**config.mk**
```make
export PLATFORM = ihp-sg13g2
export DESIGN_NAME = bcd_entry_display
export DESIGN_NICKNAME = d
export VERILOG_FILES = /design/src/rtl/bcd_entry_display.sv
export SDC_FILE = /design/constraint.sdc
export NUM_CORES = 1
export LEC_CHECK = 0
export BUFFER_PORTS_ARGS = -buffer_cell sg13g2_buf_2
export CORE_MARGIN = 25
export CORE_UTILIZATION = 60
export CTS_CLUSTER_DIAMETER = 30
export CTS_CLUSTER_SIZE = 7
export DETAILED_ROUTE_END_ITERATION = 10
export GPL_TIMING_DRIVEN = 0
export PLACE_DENSITY = 0.82
export SLEW_MARGIN = 15
export SYNTH_ARGS = -nofsm -noshare
export SYNTH_HDL_FRONTEND = slang
export SYNTH_SLANG_ARGS = --single-unit
```
**constraint.sdc**
```tcl
create_clock -name clk -period 4.15 [get_ports clk]
set_input_delay 0.6225 -clock clk [delete_from_list [all_inputs] [get_ports clk]]
set_output_delay 0.6225 -clock clk [all_outputs]
set_load 0.05 [all_outputs]
```
**src/rtl/bcd_entry_display.sv**
```systemverilog
// Digit-at-a-time signed BCD reading entry with a serial signed difference against the
// previous reading, driving DIGITS+1 seven-segment code/enable positions (top one is sign).
module bcd_entry_display #(
  parameter int unsigned DIGITS    = 3,
  parameter int unsigned FLASH_DIV = 25000000,
  parameter int unsigned DWELL_DIV = 50000000
) (
  input  logic                        clk,
  input  logic                        rst,
  input  logic                        enter,
  input  logic [3:0]                  digit_in,
  input  logic                        sign_in,
  output logic [4*(DIGITS+1)-1:0]     disp_code,
  output logic [DIGITS:0]             disp_en,
  output logic [$clog2(DIGITS+1)-1:0] entry_idx,
  output logic [4*DIGITS-1:0]         cur_bcd,
  output logic                        cur_neg,
  output logic [4*DIGITS-1:0]         diff_bcd,
  output logic                        diff_neg,
  output logic                        diff_ovf,
  output logic                        diff_valid,
  output logic                        view
);
  localparam int unsigned IW = $clog2(DIGITS + 1);
  localparam int unsigned DW = 4 * DIGITS;
  localparam int unsigned FW = $clog2(FLASH_DIV + 1);
  localparam int unsigned VW = $clog2(DWELL_DIV + 1);
  localparam logic [3:0] CodeMinus = 4'hA;
  localparam logic [3:0] CodeBlank = 4'hF;

  typedef enum logic [1:0] {StEntry, StCompute, StShow} state_e;
  state_e r_state, w_state_next;

  logic                    r_sync1, r_sync2, r_sync3;
  logic                    w_press, w_digit_ok, w_last, w_commit;
  logic [IW-1:0]           r_idx, r_dig;
  logic [DW-1:0]           r_entry, w_entry_new, r_cur, r_prev, r_acc, w_acc_next, r_diff;
  logic                    r_cur_neg, r_prev_neg, r_diff_neg, r_diff_ovf, r_diff_valid;
  logic                    r_view, r_carry, r_flash;
  logic [FW-1:0]           r_flash_cnt;
  logic [VW-1:0]           r_dwell;
  logic                    w_add, w_cur_ge, w_cout, w_ovf, w_zero, w_neg;
  logic [DW-1:0]           w_big, w_small;
  logic [3:0]              w_a, w_b;
  logic [4:0]              w_sum;
  logic [4*(DIGITS+1)-1:0] r_disp_code, w_disp_code;
  logic [DIGITS:0]         r_disp_en, w_disp_en;

  assign w_press    = r_sync2 & ~r_sync3;
  assign w_digit_ok = digit_in <= 4'd9;
  assign w_last     = r_idx == IW'(DIGITS - 1);
  assign w_commit   = (r_state == StEntry) && w_press && w_digit_ok && w_last;

  // Entry position 0 is the MSD, so it lands in the top magnitude nibble.
  always_comb begin
    w_entry_new = r_entry;
    for (int i = 0; i < int'(DIGITS); i++) begin
      if (int'(DIGITS) - 1 - i == int'(r_idx)) w_entry_new[4*i +: 4] = digit_in;
    end
  end

  // Signed-magnitude difference: operands ordered so subtraction never borrows out.
  assign w_add    = r_cur_neg ^ r_prev_neg;
  assign w_cur_ge = r_cur >= r_prev;
  assign w_big    = (w_add || w_cur_ge) ? r_cur : r_prev;
  assign w_small  = (w_add || w_cur_ge) ? r_prev : r_cur;

  always_comb begin
    w_a        = '0;
    w_b        = '0;
    w_cout     = 1'b0;
    w_sum      = '0;
    w_acc_next = r_acc;
    for (int i = 0; i < int'(DIGITS); i++) begin
      if (i == int'(r_dig)) begin
        w_a = w_big[4*i +: 4];
        w_b = w_small[4*i +: 4];
      end
    end
    if (w_add) begin
      w_sum = {1'b0, w_a} + {1'b0, w_b} + {4'b0, r_carry};
      if (w_sum > 5'd9) begin
        w_cout = 1'b1;
        w_sum  = w_sum - 5'd10;
      end
    end else begin
      w_sum = {1'b0, w_a} - {1'b0, w_b} - {4'b0, r_carry};
      if (w_sum[4]) begin
        w_cout = 1'b1;
        w_sum  = w_sum + 5'd10;
      end
    end
    for (int i = 0; i < int'(DIGITS); i++) begin
      if (i == int'(r_dig)) w_acc_next[4*i +: 4] = w_sum[3:0];
    end
  end

  assign w_ovf  = w_add & r_carry;
  assign w_zero = (r_acc == '0) & ~w_ovf;
  assign w_neg  = ~w_zero & (w_add ? r_cur_neg : (w_cur_ge ? r_cur_neg : ~r_cur_neg));

  always_comb begin
    w_state_next = r_state;
    unique case (r_state)
      StEntry:   if (w_commit) w_state_next = StCompute;
      StCompute: if (r_dig == IW'(DIGITS)) w_state_next = StShow;
      StShow:    if (w_press) w_state_next = StEntry;
      default:   w_state_next = StEntry;
    endcase
  end

  always_ff @(posedge clk or posedge rst) begin
    if (rst) r_state <= StEntry;
    else     r_state <= w_state_next;
  end

  always_comb begin
    w_disp_code = r_disp_code;
    w_disp_en   = r_disp_en;
    unique case (r_state)
      StEntry: begin
        w_disp_en = '1;
        w_disp_code[4*DIGITS +: 4] = sign_in ? CodeMinus : CodeBlank;
        for (int i = 0; i < int'(DIGITS); i++) begin
          if (int'(DIGITS) - 1 - i == int'(r_idx)) begin
            w_disp_code[4*i +: 4] = digit_in;
            w_disp_en[i]          = r_flash;
          end else if (int'(DIGITS) - 1 - i < int'(r_idx)) begin
            w_disp_code[4*i +: 4] = r_entry[4*i +: 4];
          end else begin
            w_disp_code[4*i +: 4] = CodeBlank;
          end
        end
      end
      StShow: begin
        w_disp_en = '1;
        if (!r_view) begin
          w_disp_code[4*DIGITS +: 4] = r_cur_neg ? CodeMinus : CodeBlank;
          w_disp_code[DW-1:0]        = r_cur;
        end else begin
          w_disp_code[4*DIGITS +: 4] = r_diff_neg ? CodeMinus : CodeBlank;
          w_disp_code[DW-1:0]        = r_diff_ovf ? {DIGITS{CodeMinus}} : r_diff;
        end
      end
      default: ;
    endcase
  end

  always_ff @(posedge clk or posedge rst) begin
    if (rst) begin
      r_sync1      <= 1'b0;
      r_sync2      <= 1'b0;
      r_sync3      <= 1'b0;
      r_idx        <= '0;
      r_dig        <= '0;
      r_entry      <= '0;
      r_cur        <= '0;
      r_prev       <= '0;
      r_acc        <= '0;
      r_diff       <= '0;
      r_cur_neg    <= 1'b0;
      r_prev_neg   <= 1'b0;
      r_diff_neg   <= 1'b0;
      r_diff_ovf   <= 1'b0;
      r_diff_valid <= 1'b0;
      r_view       <= 1'b0;
      r_carry      <= 1'b0;
      r_flash      <= 1'b1;
      r_flash_cnt  <= '0;
      r_dwell      <= '0;
      r_disp_code  <= '1;
      r_disp_en    <= '1;
    end else begin
      r_sync1      <= enter;
      r_sync2      <= r_sync1;
      r_sync3      <= r_sync2;
      r_diff_valid <= 1'b0;
      r_disp_code  <= w_disp_code;
      r_disp_en    <= w_disp_en;
      if (r_flash_cnt == FW'(FLASH_DIV - 1)) begin
        r_flash_cnt <= '0;
        r_flash     <= ~r_flash;
      end else begin
        r_flash_cnt <= r_flash_cnt + FW'(1);
      end
      unique case (r_state)
        StEntry: begin
          if (w_press && w_digit_ok) begin
            r_entry <= w_entry_new;
            r_idx   <= r_idx + IW'(1);
            if (w_last) begin
              r_prev     <= r_cur;
              r_prev_neg <= r_cur_neg;
              r_cur      <= w_entry_new;
              r_cur_neg  <= sign_in;
              r_dig      <= '0;
              r_carry    <= 1'b0;
              r_acc      <= '0;
            end
          end
        end
        StCompute: begin
          if (r_dig == IW'(DIGITS)) begin
            r_diff       <= w_ovf ? {DIGITS{4'h9}} : r_acc;
            r_diff_neg   <= w_neg;
            r_diff_ovf   <= w_ovf;
            r_diff_valid <= 1'b1;
            r_view       <= 1'b0;
            r_dwell      <= '0;
          end else begin
            r_acc   <= w_acc_next;
            r_carry <= w_cout;
            r_dig   <= r_dig + IW'(1);
          end
        end
        StShow: begin
          // A key press takes priority over a dwell expiry on the same cycle.
          if (w_press) begin
            r_idx   <= '0;
            r_entry <= '0;
          end else if (r_dwell == VW'(DWELL_DIV - 1)) begin
            r_view  <= ~r_view;
            r_dwell <= '0;
          end else begin
            r_dwell <= r_dwell + VW'(1);
          end
        end
        default: ;
      endcase
    end
  end

  assign disp_code  = r_disp_code;
  assign disp_en    = r_disp_en;
  assign entry_idx  = r_idx;
  assign cur_bcd    = r_cur;
  assign cur_neg    = r_cur_neg;
  assign diff_bcd   = r_diff;
  assign diff_neg   = r_diff_neg;
  assign diff_ovf   = r_diff_ovf;
  assign diff_valid = r_diff_valid;
  assign view       = r_view;

endmodule

```
**ihp-sg13g2_excerpts/config.mk**
```make
# Excerpt of ihp-sg13g2/config.mk
# A value set with ?= is a default, which the design's own settings replace.
export DONT_USE_CELLS += \
sg13g2_lgcp_1 \
sg13g2_sighold \
sg13g2_slgcp_1 \
sg13g2_dfrbp_2
export CORE_MARGIN ?= 17.5
export PLACE_DENSITY ?= 0.65
export MIN_ROUTING_LAYER    ?= Metal2
export MAX_ROUTING_LAYER    ?= Metal5
```
**ihp-sg13g2_excerpts/tech.lef**
```lef
# Excerpt of ihp-sg13g2/lef/sg13g2_tech.lef
LAYER Metal1
  TYPE ROUTING ;
  DIRECTION HORIZONTAL ;
  PITCH 0.42 ;
  WIDTH 0.16 ;
END Metal1
LAYER Metal2
  TYPE ROUTING ;
  DIRECTION VERTICAL ;
  PITCH 0.48 ;
  WIDTH 0.20 ;
END Metal2
LAYER Metal3
  TYPE ROUTING ;
  DIRECTION HORIZONTAL ;
  PITCH 0.42 ;
  WIDTH 0.20 ;
END Metal3
LAYER Metal4
  TYPE ROUTING ;
  DIRECTION VERTICAL ;
  PITCH 0.48 ;
  WIDTH 0.20 ;
END Metal4
LAYER Metal5
  TYPE ROUTING ;
  DIRECTION HORIZONTAL ;
  PITCH 0.42 ;
  WIDTH 0.20 ;
END Metal5
# Excerpt of ihp-sg13g2/lef/sg13g2_stdcell.lef
SITE CoreSite
  CLASS CORE ;
  SIZE 0.48 BY 3.78 ;
END CoreSite
```
**ihp-sg13g2_excerpts/setRC.tcl**
```tcl
# Excerpt of ihp-sg13g2/setRC.tcl
# Resistance in kohm and capacitance in pF, per um of wire. Final timing uses extracted values instead.
set_layer_rc -layer Metal2 -resistance 2.53519E-03 -capacitance 1.69121E-04
set_layer_rc -layer Metal3 -resistance 1.54329E-03 -capacitance 1.82832E-04
set_layer_rc -layer Metal4 -resistance 6.31424E-04 -capacitance 1.66454E-04
set_layer_rc -layer Metal5 -resistance 6.84051E-04 -capacitance 8.57431E-05
set_wire_rc -signal -resistance 2.07259E-03 -capacitance 1.73072E-04
set_wire_rc -clock -resistance 2.48603E-03 -capacitance 1.44812E-04
```
**ihp-sg13g2_excerpts/cells.lib**
```liberty
/* Excerpt of the cell library that the flow read, with its values unchanged. It holds, for a
   selection of cell families, the type with the most instances after synthesis. It also covers part
   of the worst setup path after synthesis. Delay tables are given for some arcs of that path, cut
   to the rows and columns near its slews and loads. Of an arc's conditions, only those that set its
   delay on the path are kept. The other tables are samples, cut to their first index points. Other
   cells, attributes and tables are omitted. */
/* ihp-sg13g2/lib/sg13g2_stdcell_typ_1p20V_25C.lib */
library (sg13g2_stdcell_typ_1p20V_25C) {
  delay_model : table_lookup;
  capacitive_load_unit (1,pf);
  leakage_power_unit : "1pW";
  time_unit : "1ns";
  voltage_unit : "1V";
  input_threshold_pct_fall : 50;
  input_threshold_pct_rise : 50;
  nom_temperature : 25;
  nom_voltage : 1.2;
  output_threshold_pct_fall : 50;
  output_threshold_pct_rise : 50;
  slew_lower_threshold_pct_fall : 20;
  slew_lower_threshold_pct_rise : 20;
  slew_upper_threshold_pct_fall : 80;
  slew_upper_threshold_pct_rise : 80;
  operating_conditions (sg13g2_stdcell_typ_1p20V_25C) {
    process : 1;
    temperature : 25;
    voltage : 1.2;
  }
  lu_table_template (TIMING_DELAY_7x7ds1) {
    variable_1 : input_net_transition;
    variable_2 : total_output_net_capacitance;
  }
  power_lut_template (passive_POWER_7x1ds1) {
    variable_1 : input_transition_time;
  }
  cell (sg13g2_a21oi_2) {
    area : 14.5152;
    pin (Y) {
      direction : "output";
      function : "!((A1*A2)+B1)";
      max_capacitance : 0.6;
      timing () {
        related_pin : "A1";
        timing_sense : negative_unate;
        timing_type : combinational;
        cell_rise (TIMING_DELAY_7x7ds1) {
          index_1 ("0.0186, 0.0966");
          index_2 ("0.001, 0.0468, 0.078");
          values ( \
            "0.0426892, 0.17852, 0.269002", \
            "0.0672979, 0.210893, 0.301835" \
          );
        }
      }
    }
    pin (A1) {
      direction : "input";
      capacitance : 0.00581304;
    }
    pin (A2) {
      direction : "input";
      capacitance : 0.00608028;
    }
    pin (B1) {
      direction : "input";
      capacitance : 0.00564011;
    }
  }
  cell (sg13g2_buf_2) {
    area : 9.072;
    pin (X) {
      direction : "output";
      function : "A";
      max_capacitance : 0.6;
      timing () {
        related_pin : "A";
        timing_sense : positive_unate;
        timing_type : combinational;
        cell_rise (TIMING_DELAY_7x7ds1) {
          index_1 ("0.174, 0.3294");
          index_2 ("0.001, 0.0468");
          values ( \
            "0.117733, 0.190429", \
            "0.152792, 0.229717" \
          );
        }
      }
    }
    pin (A) {
      direction : "input";
      capacitance : 0.00261926;
    }
  }
  cell (sg13g2_dfrbpq_1) {
    area : 48.9888;
    cell_leakage_power : 510.516;
    pin (Q) {
      direction : "output";
      function : "IQ";
      max_capacitance : 0.3;
      timing () {
        related_pin : "CLK";
        timing_sense : non_unate;
        timing_type : rising_edge;
        cell_rise (TIMING_DELAY_7x7ds1) {
          index_1 ("0.0186, 0.0966");
          index_2 ("0.039, 0.0648");
          values ( \
            "0.264872, 0.336742", \
            "0.303134, 0.374646" \
          );
        }
      }
    }
    pin (CLK) {
      direction : "input";
      capacitance : 0.00276968;
      internal_power () {
        rise_power (passive_POWER_7x1ds1) {
          index_1 ("0.0186, 0.0966");
          values ( \
            "0.0110468, 0.0106605" \
          );
        }
      }
    }
    pin (D) {
      direction : "input";
      capacitance : 0.00141962;
    }
    pin (RESET_B) {
      direction : "input";
      capacitance : 0.00508666;
    }
    ff (IQ,IQN) {
      clear : "RESET_B'";
      clocked_on : "CLK";
      next_state : "D";
    }
  }
  cell (sg13g2_inv_1) {
    area : 5.4432;
    cell_leakage_power : 63.0032;
    pin (Y) {
      direction : "output";
      function : "!(A)";
      max_capacitance : 0.3;
    }
    pin (A) {
      direction : "input";
      capacitance : 0.00286745;
    }
  }
  cell (sg13g2_mux2_1) {
    area : 18.144;
    pin (X) {
      direction : "output";
      function : "(!S*A0)+(S*A1)";
      max_capacitance : 0.3;
      timing () {
        related_pin : "A1";
        timing_sense : positive_unate;
        timing_type : combinational;
        cell_rise (TIMING_DELAY_7x7ds1) {
          index_1 ("0.0186, 0.0966");
          index_2 ("0.001, 0.0234");
          values ( \
            "0.0739772, 0.147182", \
            "0.10688, 0.181721" \
          );
        }
      }
    }
    pin (A0) {
      direction : "input";
      capacitance : 0.00278055;
    }
    pin (A1) {
      direction : "input";
      capacitance : 0.00288461;
    }
    pin (S) {
      direction : "input";
      capacitance : 0.00505031;
    }
  }
  cell (sg13g2_nand2_1) {
    area : 7.2576;
    cell_leakage_power : 81.2456;
    pin (Y) {
      direction : "output";
      function : "!(A*B)";
      max_capacitance : 0.3;
    }
    pin (A) {
      direction : "input";
      capacitance : 0.00288593;
    }
    pin (B) {
      direction : "input";
      capacitance : 0.00297812;
    }
  }
  cell (sg13g2_nor2_1) {
    area : 7.2576;
    cell_leakage_power : 82.9235;
    pin (Y) {
      direction : "output";
      function : "!(A+B)";
      max_capacitance : 0.3;
    }
    pin (A) {
      direction : "input";
      capacitance : 0.00304068;
    }
    pin (B) {
      direction : "input";
      capacitance : 0.00291906;
    }
  }
  cell (sg13g2_nor3_2) {
    area : 16.3296;
    pin (Y) {
      direction : "output";
      function : "!(A+B+C)";
      max_capacitance : 0.6;
      timing () {
        related_pin : "A";
        timing_sense : negative_unate;
        timing_type : combinational;
        cell_rise (TIMING_DELAY_7x7ds1) {
          index_1 ("0.0186, 0.0966");
          index_2 ("0.001, 0.0468, 0.078");
          values ( \
            "0.0698204, 0.274513, 0.411829", \
            "0.0948904, 0.301871, 0.439684" \
          );
        }
      }
    }
    pin (A) {
      direction : "input";
      capacitance : 0.00575969;
    }
    pin (B) {
      direction : "input";
      capacitance : 0.0057518;
    }
    pin (C) {
      direction : "input";
      capacitance : 0.00557185;
    }
  }
  cell (sg13g2_o21ai_1) {
    area : 9.072;
    cell_leakage_power : 126.64;
    pin (Y) {
      direction : "output";
      function : "!((A1+A2)*B1)";
      max_capacitance : 0.3;
    }
    pin (A1) {
      direction : "input";
      capacitance : 0.00337155;
    }
    pin (A2) {
      direction : "input";
      capacitance : 0.0033406;
    }
    pin (B1) {
      direction : "input";
      capacitance : 0.00320963;
    }
  }
  cell (sg13g2_xor2_1) {
    area : 14.5152;
    pin (X) {
      direction : "output";
      function : "(A^B)";
      max_capacitance : 0.3;
      timing () {
        related_pin : "B";
        timing_sense : positive_unate;
        timing_type : combinational;
        when : "!A";
        cell_rise (TIMING_DELAY_7x7ds1) {
          index_1 ("0.0186, 0.0966, 0.174");
          index_2 ("0.001, 0.0234");
          values ( \
            "0.0748588, 0.203347", \
            "0.106176, 0.236836", \
            "0.127468, 0.258204" \
          );
        }
      }
    }
    pin (A) {
      direction : "input";
      capacitance : 0.00574527;
    }
    pin (B) {
      direction : "input";
      capacitance : 0.00513561;
    }
  }
}
```
== Word-level counts from Yosys, hierarchy flattened ==
Index checks and enable logic that the tools add are counted.

* Bits of input ports: 8
* Output and inout port bits: 51
* Register bits after elaboration: 148
* Logic and storage cells: 166

* Add/subtract/negate cells: 10
* Reductions and logical operators: 22
* Mux-type cells: 71
* Order comparisons: 6
* Bitwise operators: 11
* Equality and inequality tests: 21

{| class="wikitable"
|+ Operators by type and width
! cell !! number
|-
| 12-bit 2-to-1 mux || 9
|-
| 4-bit 2-to-1 mux || 21
|-
| 26-bit 2-to-1 mux || 3
|-
| 26-bit case mux with 2 select lines || 1
|-
| 12-bit case mux with 2 select lines || 2
|-
| 16-bit case mux with 2 select lines || 1
|-
| 26-bit by 1-bit adder with 26-bit output (second input constant) || 1
|-
| 26-bit equality test (second input constant) || 1
|-
| 25-bit by 1-bit adder with 25-bit output (second input constant) || 1
|-
| 25-bit equality test (second input constant) || 1
|-
| 25-bit 2-to-1 mux || 1
|-
| 2-bit != test (second input constant) || 10
|-
| 1-bit 2-to-1 mux || 16
|-
| 15-bit 2-to-1 mux || 1
|-
| 5-bit AND reduction || 3
|-
| 2-bit 2-to-1 mux || 7
|-
| 12-bit greater-or-equal comparator || 1
|-
| 12-bit logical NOT || 1
|-
| 3-bit AND reduction || 4
|-
| 3-bit 2-to-1 mux || 3
|-
| 2-bit equality test (first input constant) || 4
|-
| 2-bit case mux with 2 select lines || 2
|-
| 4-bit case mux with 2 select lines || 1
|-
| 4-bit AND reduction || 2
|-
| other kinds (24) || 44
|}

== Logic depth before layout (Yosys ltp) ==
* Word-level depth: 14
* Mapped depth: 15
* Mapped depth without buffers: 12

== Worst setup path after synthesis ==
Ideal clock, no wire load.

* Path kind: reg-to-reg
* From: reg r_cur[2] (netlist: cur_bcd[2])
* To: reg r_acc[11]
* Library setup time: 0.118 ns
* Required time: 4.032 ns
* Setup slack: 2.139 ns
* Clock period less this slack: 2.011 ns
* Arrival: 1.892 ns
* Buffers on the path: 2
* Cell stages (with the launch flop): 15
* Cell sequence: dfrbpq_1 buf_2 xor2_1 a21oi_1 a221oi_1 o21ai_1 a21o_1 nor3_2 buf_4 nor3_1 nor4_2 xor2_1 a21oi_1 a21oi_2 mux2_1

* Longest elaborated chain between the ends: 14
* Elaborated cells on any way between the ends: 23
* Classes of those cells: add/sub (6); order compare (2); mux (14); reduce/logical (1)

{| class="wikitable"
|+ Ends and longest elaborated chain
! item !! line !! source
|-
| from (decl) || 37 || <nowiki>logic [DW-1:0] r_entry, w_entry_new, r_cur, r_prev, r_acc, w_acc_next, r_diff;</nowiki>
|-
| from (signal assigned) || 194 || <nowiki>r_cur <= w_entry_new;</nowiki>
|-
| 12-bit greater-or-equal comparator || 64 || <nowiki>assign w_cur_ge = r_cur >= r_prev;</nowiki>
|-
| 1-bit logical OR || 65, 66 ||
|-
| 12-bit 2-to-1 mux, on equally long branches || 65, 66 ||
|-
| 4-bit 2-to-1 mux (3 in a row) || 75 || <nowiki>if (i == int'(r_dig)) begin</nowiki>
|-
| 4-bit by 4-bit subtractor with 5-bit output or 4-bit by 4-bit adder with 5-bit output (tied branches) || 87, 81 ||
|-
| 5-bit by 1-bit subtractor with 5-bit output or 5-bit by 1-bit adder with 5-bit output (tied branches) || 87, 81 ||
|-
| 4-bit adder (tied with other cells) || 90 || <nowiki>w_sum = w_sum + 5'd10;</nowiki>
|-
| 4-bit 2-to-1 mux, on equally long branches || 88, 82 ||
|-
| 4-bit 2-to-1 mux * || 80 || <nowiki>if (w_add) begin</nowiki>
|-
| 4-bit 2-to-1 mux * || 94 || <nowiki>if (i == int'(r_dig)) w_acc_next[4*i +: 4] = w_sum[3:0];</nowiki>
|-
| 12-bit 2-to-1 mux * || 203 || <nowiki>if (r_dig == IW'(DIGITS)) begin</nowiki>
|-
| 12-bit case mux with 2 select lines * || 186 || <nowiki>unique case (r_state)</nowiki>
|-
| to (signal assigned) || 211 || <nowiki>r_acc <= w_acc_next;</nowiki>
|-
| to (decl) || 37 ||
|}

Every way passes the cells marked *; elsewhere a longest branch is shown, timed or not. The select of a mux whose other input is x is not followed.
A chain may end at the register's enable or synchronous reset.

== Final worst setup path ==
* From: reg r_dig[0]
* To: reg r_acc[7]

* Longest elaborated chain between the ends: 12
* Elaborated cells on any way between the ends: 26
* Classes of those cells: add/sub (6); order compare (1); eq/ne (5); mux (12); reduce/logical (2)

{| class="wikitable"
|+ Ends and longest elaborated chain
! item !! line !! source
|-
| from (decl) || 36 || <nowiki>logic [IW-1:0] r_idx, r_dig;</nowiki>
|-
| from (signal assigned) || 213 || <nowiki>r_dig <= r_dig + IW'(1);</nowiki>
|-
| 2-bit logical NOT || 75 ||
|-
| 4-bit 2-to-1 mux (3 in a row) || 75 ||
|-
| 4-bit by 4-bit subtractor with 5-bit output or 4-bit by 4-bit adder with 5-bit output (tied branches) || 87, 81 ||
|-
| 5-bit by 1-bit subtractor with 5-bit output or 5-bit by 1-bit adder with 5-bit output (tied branches) || 87, 81 ||
|-
| 4-bit adder (tied with other cells) || 90 ||
|-
| 4-bit 2-to-1 mux, on equally long branches || 88, 82 ||
|-
| 4-bit 2-to-1 mux || 80 ||
|-
| 4-bit 2-to-1 mux || 94 ||
|-
| 12-bit 2-to-1 mux || 203 ||
|-
| 12-bit case mux with 2 select lines || 186 ||
|}

Parallel ways exist; a longest one is shown, timed or not. The select of a mux whose other input is x is not followed.

== The excerpt's cells in the synthesized netlist ==
{| class="wikitable"
|+ Cells by type
! cell type !! number !! total area (µm²)
|-
| dfrbpq_1 || 144 || 7,054.4
|-
| inv_1 || 82 || 446.3
|-
| nor2_1 || 79 || 573.4
|-
| o21ai_1 || 65 || 589.7
|-
| nand2_1 || 58 || 420.9
|-
| mux2_1 || 52 || 943.5
|-
| xor2_1 || 27 || 391.9
|-
| buf_2 || 17 || 154.2
|-
| a21oi_2 || 3 || 43.5
|-
| nor3_2 || 1 || 16.3
|-
| types not in the excerpt (29) || 346 || 3,652.6
|-
| all cells || 874 || 14,286.8
|}

== Cell delays on the worst setup path before layout ==
Ideal clock, no wire load.

* Path kind: reg-to-reg
* Clock arrival at the launching flip-flop: 0.0000 ns

{| class="wikitable"
|+ Arcs
! cell type !! timing arc !! edges !! input transition (ns) !! fanout !! output load (pF) !! cell delay (ns)
|-
| dfrbpq_1 || CLK to Q || rise to rise || 0.0000 || 2 || 0.0527 || 0.2938
|-
| buf_2 || A to X || rise to rise || 0.2204 || 6 || 0.0200 || 0.1589
|-
| xor2_1 || B to X || rise to rise || 0.0586 || 1 || 0.0030 || 0.1022
|-
| a21oi_1 || B1 to Y || rise to fall || 0.0559 || 1 || 0.0029 || 0.0382
|-
| a221oi_1 || B1 to Y || fall to rise || 0.0477 || 1 || 0.0035 || 0.1276
|-
| o21ai_1 || A1 to Y || rise to fall || 0.1139 || 4 || 0.0119 || 0.1286
|-
| a21o_1 || A1 to X || fall to fall || 0.0955 || 4 || 0.0149 || 0.1613
|-
| nor3_2 || A to Y || fall to rise || 0.0618 || 2 || 0.0096 || 0.1225
|-
| buf_4 || A to X || rise to rise || 0.1078 || 10 || 0.0322 || 0.1429
|-
| nor3_1 || B to Y || rise to fall || 0.0518 || 1 || 0.0058 || 0.0517
|-
| nor4_2 || A to Y || fall to rise || 0.0411 || 2 || 0.0103 || 0.1744
|-
| xor2_1 || B to X || rise to rise || 0.1503 || 1 || 0.0031 || 0.1332
|-
| a21oi_1 || A2 to Y || rise to fall || 0.0631 || 1 || 0.0059 || 0.0818
|-
| a21oi_2 || A1 to Y || fall to rise || 0.0582 || 3 || 0.0088 || 0.0789
|-
| mux2_1 || A1 to X || rise to rise || 0.0685 || 1 || 0.0014 || 0.0964
|}

* Arrival: 1.8923 ns
* Required time: 4.0317 ns
* Setup slack: 2.1395 ns

==> results.json <==
{
  "first_global_vias": 6657,
  "synth_seq_cells": 144,
  "drt_iter0_drc": 488,
  "tns_ns": 0,
  "nWellTaps": 0,
  "violations": "max-fanout violations",
  "io_buffers": 51,
  "instances_no_fill": 1046,
  "status": "finished, violations left",
  "r2r_slack_ns": 1.37,
  "place.gp.congestion": 0.506,
  "core_area_sq_mm": 0.0232,
  "skew_ns": 0.0114,
  "final_cell_mix": "dfrbpq_1, inv_1, buf_1",
  "layout_commonest_cell": "dfrbpq_1",
  "grt_max_degree": 17,
  "yosys_most_used_dff": "dfrbpq_1",
  "cp.arrival_ns": 3.02,
  "whs_ns": 0.192,
  "drive_gt1_share_pct": 13.9,
  "clk_latency_ns": 0.37,
  "synthCells": 874,
  "p_per_area_mw_per_mm2": 428,
  "cp.required_ns": 4.39,
  "ant_nets": 0,
  "dpl.cell_count": 981,
  "avgViaCountPerCell": 6.54,
  "area_growth_pct": 17.2,
  "critical_path.max_fanout": 8,
  "cts_inserted_buffers": 49,
  "design.die.area_sq_mm": 0.0417,
  "antenna_found_initial": 0,
  "final_net_count": 1040,
  "rsz0062_at_grt": "no",
  "clockBufferDepth": 3,
  "cts.sinks": 144,
  "cts_setup_buffers": 0,
  "cts_tree": "done",
  "grt_pass1_wl_um": 45500,
  "ys_seq_area_share_pct": 49.4,
  "vias": 6838,
  "critPathLaunchType": "register",
  "setup_viol": 0,
  "leakage_nw": 526,
  "crit_type": "register to register",
  "yosysWarnings": 1,
  "end_kind": "register",
  "start_util_pct": 61.5,
  "cts-htree-levels": 5,
  "final.min_clock_period_ns": 2.78,
  "finalCritPeriodShare_pct": 67.0,
  "grt_use_total_pct": 9.31,
  "post_synth.cell_area_avg_sq_um": 16.3,
  "synth_top_area_cell": "dfrbpq_1",
  "ios": 59,
  "drv_cap": 0,
  "antenna_cells": 0,
  "syn_area_sq_mm": 0.0143,
  "fp.dieW_um": 204,
  "post-route-drc-count": 0,
  "p_total_mw": 7.17,
  "ys_top_cells_by_area": "dfrbpq_1, mux2_1, o21ai_1",
  "drv_fanout": 1,
  "drv_slew": 0,
  "cts.clk_slew.worst_paths_ns": 0.03,
  "row_count": 40,
  "grt-ovfl-total": 0,
  "worst_slew_pin_slew_ns": 0.411,
  "ctsHoldBuffers": 0,
  "firstDrtPassIters": 5,
  "cts_root_buffer": "buf_8",
  "relSlewSlack_pct": 83.6,
  "synth_cell_types": 39,
  "hold_viol_final": 0,
  "max_freq_ghz": 0.360,
  "routed_wl_um": 28600,
  "peakVddDrop_mv": 4.92,
  "cts.repair.resized": 0,
  "synth_top_area_share_pct": 49.4,
  "die_y_um": 204,
  "hold_path.class": "register to register",
  "hpwl_um": 21200,
  "avgRoutedWirePerCell_um": 27.3
}
registers in the layout, indices dropped and copies added (netlist names), 2 cells and up:
register	cells
disp_code	13
diff_bcd	12
r_entry	12
r_acc	12
r_dig	2
cur_bcd	12
entry_idx	2
r_prev	12
r_flash_cnt	25
r_dwell	26
disp_en	3
r_state	2
critical path, stage by stage, from the launching register on:
cell,delay (ns)
dfrbpq_1,0.23
buf_16,0.10
buf_1,0.20
buf_4,0.16
buf_1,0.17
nor2b_1,0.07
mux2_2,0.17
xnor2_1,0.12
nand2_1,0.08
o21ai_1,0.14
nor3_2,0.14
buf_4,0.13
buf_1,0.16
nor3_1,0.09
a221oi_1,0.13
nand2_1,0.09
mux4_1,0.21
a21oi_2,0.12
mux2_1,0.13
Yosys cell counts, types with 4 or more instances:
library cell,number
nand2_1,58
xnor2_1,25
nor3_1,16
nand4_1,11
xor2_1,27
nand2b_1,30
nor4_1,13
inv_1,82
o21ai_1,65
a21o_1,6
and2_1,13
nor2_2,4
nor2b_1,19
buf_1,37
mux2_1,52
nand3b_1,4
a22oi_1,43
or2_1,8
nor2_1,79
nand2_2,5
a21oi_1,46
buf_2,17
nand3_1,22
dfrbpq_1,144
buf_4,9
a221oi_1,13
or3_1,6
stage by stage:
stage / setup slack [ns] / cell area [sq um] / util [%]
after floorplan: 0.864 / 14300 / -
after global placement: -0.0389 / 14800 / 63.6
after detailed placement: 1.42 / 15200 / 65.3
after CTS: 1.38 / 16700 / 72.1
after global routing: 1.05 / 16700 / 72.1
final: 1.37 / 16700 / 72.1
logic make-up (layout without fill, tap and decap cells):
family | count (synthesis) | in the layout | share of synthesized area, %
xor gates and xnor gates | 52 | 52 | 5.28
muxes | 54 | 54 | 7.01
and+or+nand+nor | 300 | 300 | 18.4
other | 1 | 3 | 0.0508
DFF | 144 | 144 | 49.4
buffers and inverters | 147 | 317 | 7.37
AOI/OAI and AO/OA | 176 | 176 | 12.5
routing by layer:
metal,wire (um),vias up,GRT usage [%]
Metal1,-,3397,-
Metal5,8,-,0
Metal4,1590,2,0.295
Metal3,11900,276,13.7
Metal2,15100,3163,24.5
layout make-up:
cell class	count	area, sq um
Sequential cell	144	7050
Fill cell	1034	6480
Multi-Input combinational cell	582	6170
Clock buffer	49	1500
Timing Repair Buffer	105	855
Buffer	64	599
Inverter	83	454
Clock inverter	16	87.1
Tie cell	3	21.8
power breakdown:
part           switching [mW]  internal (mW)
Clock                   0.506           1.15
Sequential              0.185           2.41
Combinational            1.74           1.18
Total                    2.43           4.74
final timing paths:
kind,endpoint,cells past startpoint,start
hold reg to reg,r_sync2,0,r_sync1
setup / recovery,r_acc[7],18,r_dig[0]
setup reg to reg,r_acc[7],18,r_dig[0]
hold / removal,r_sync2,0,r_sync1
min in group asynchronous,r_dwell[8],4,rst
max in group asynchronous,diff_bcd[5],6,rst
(Power assumes the default switching activity.)
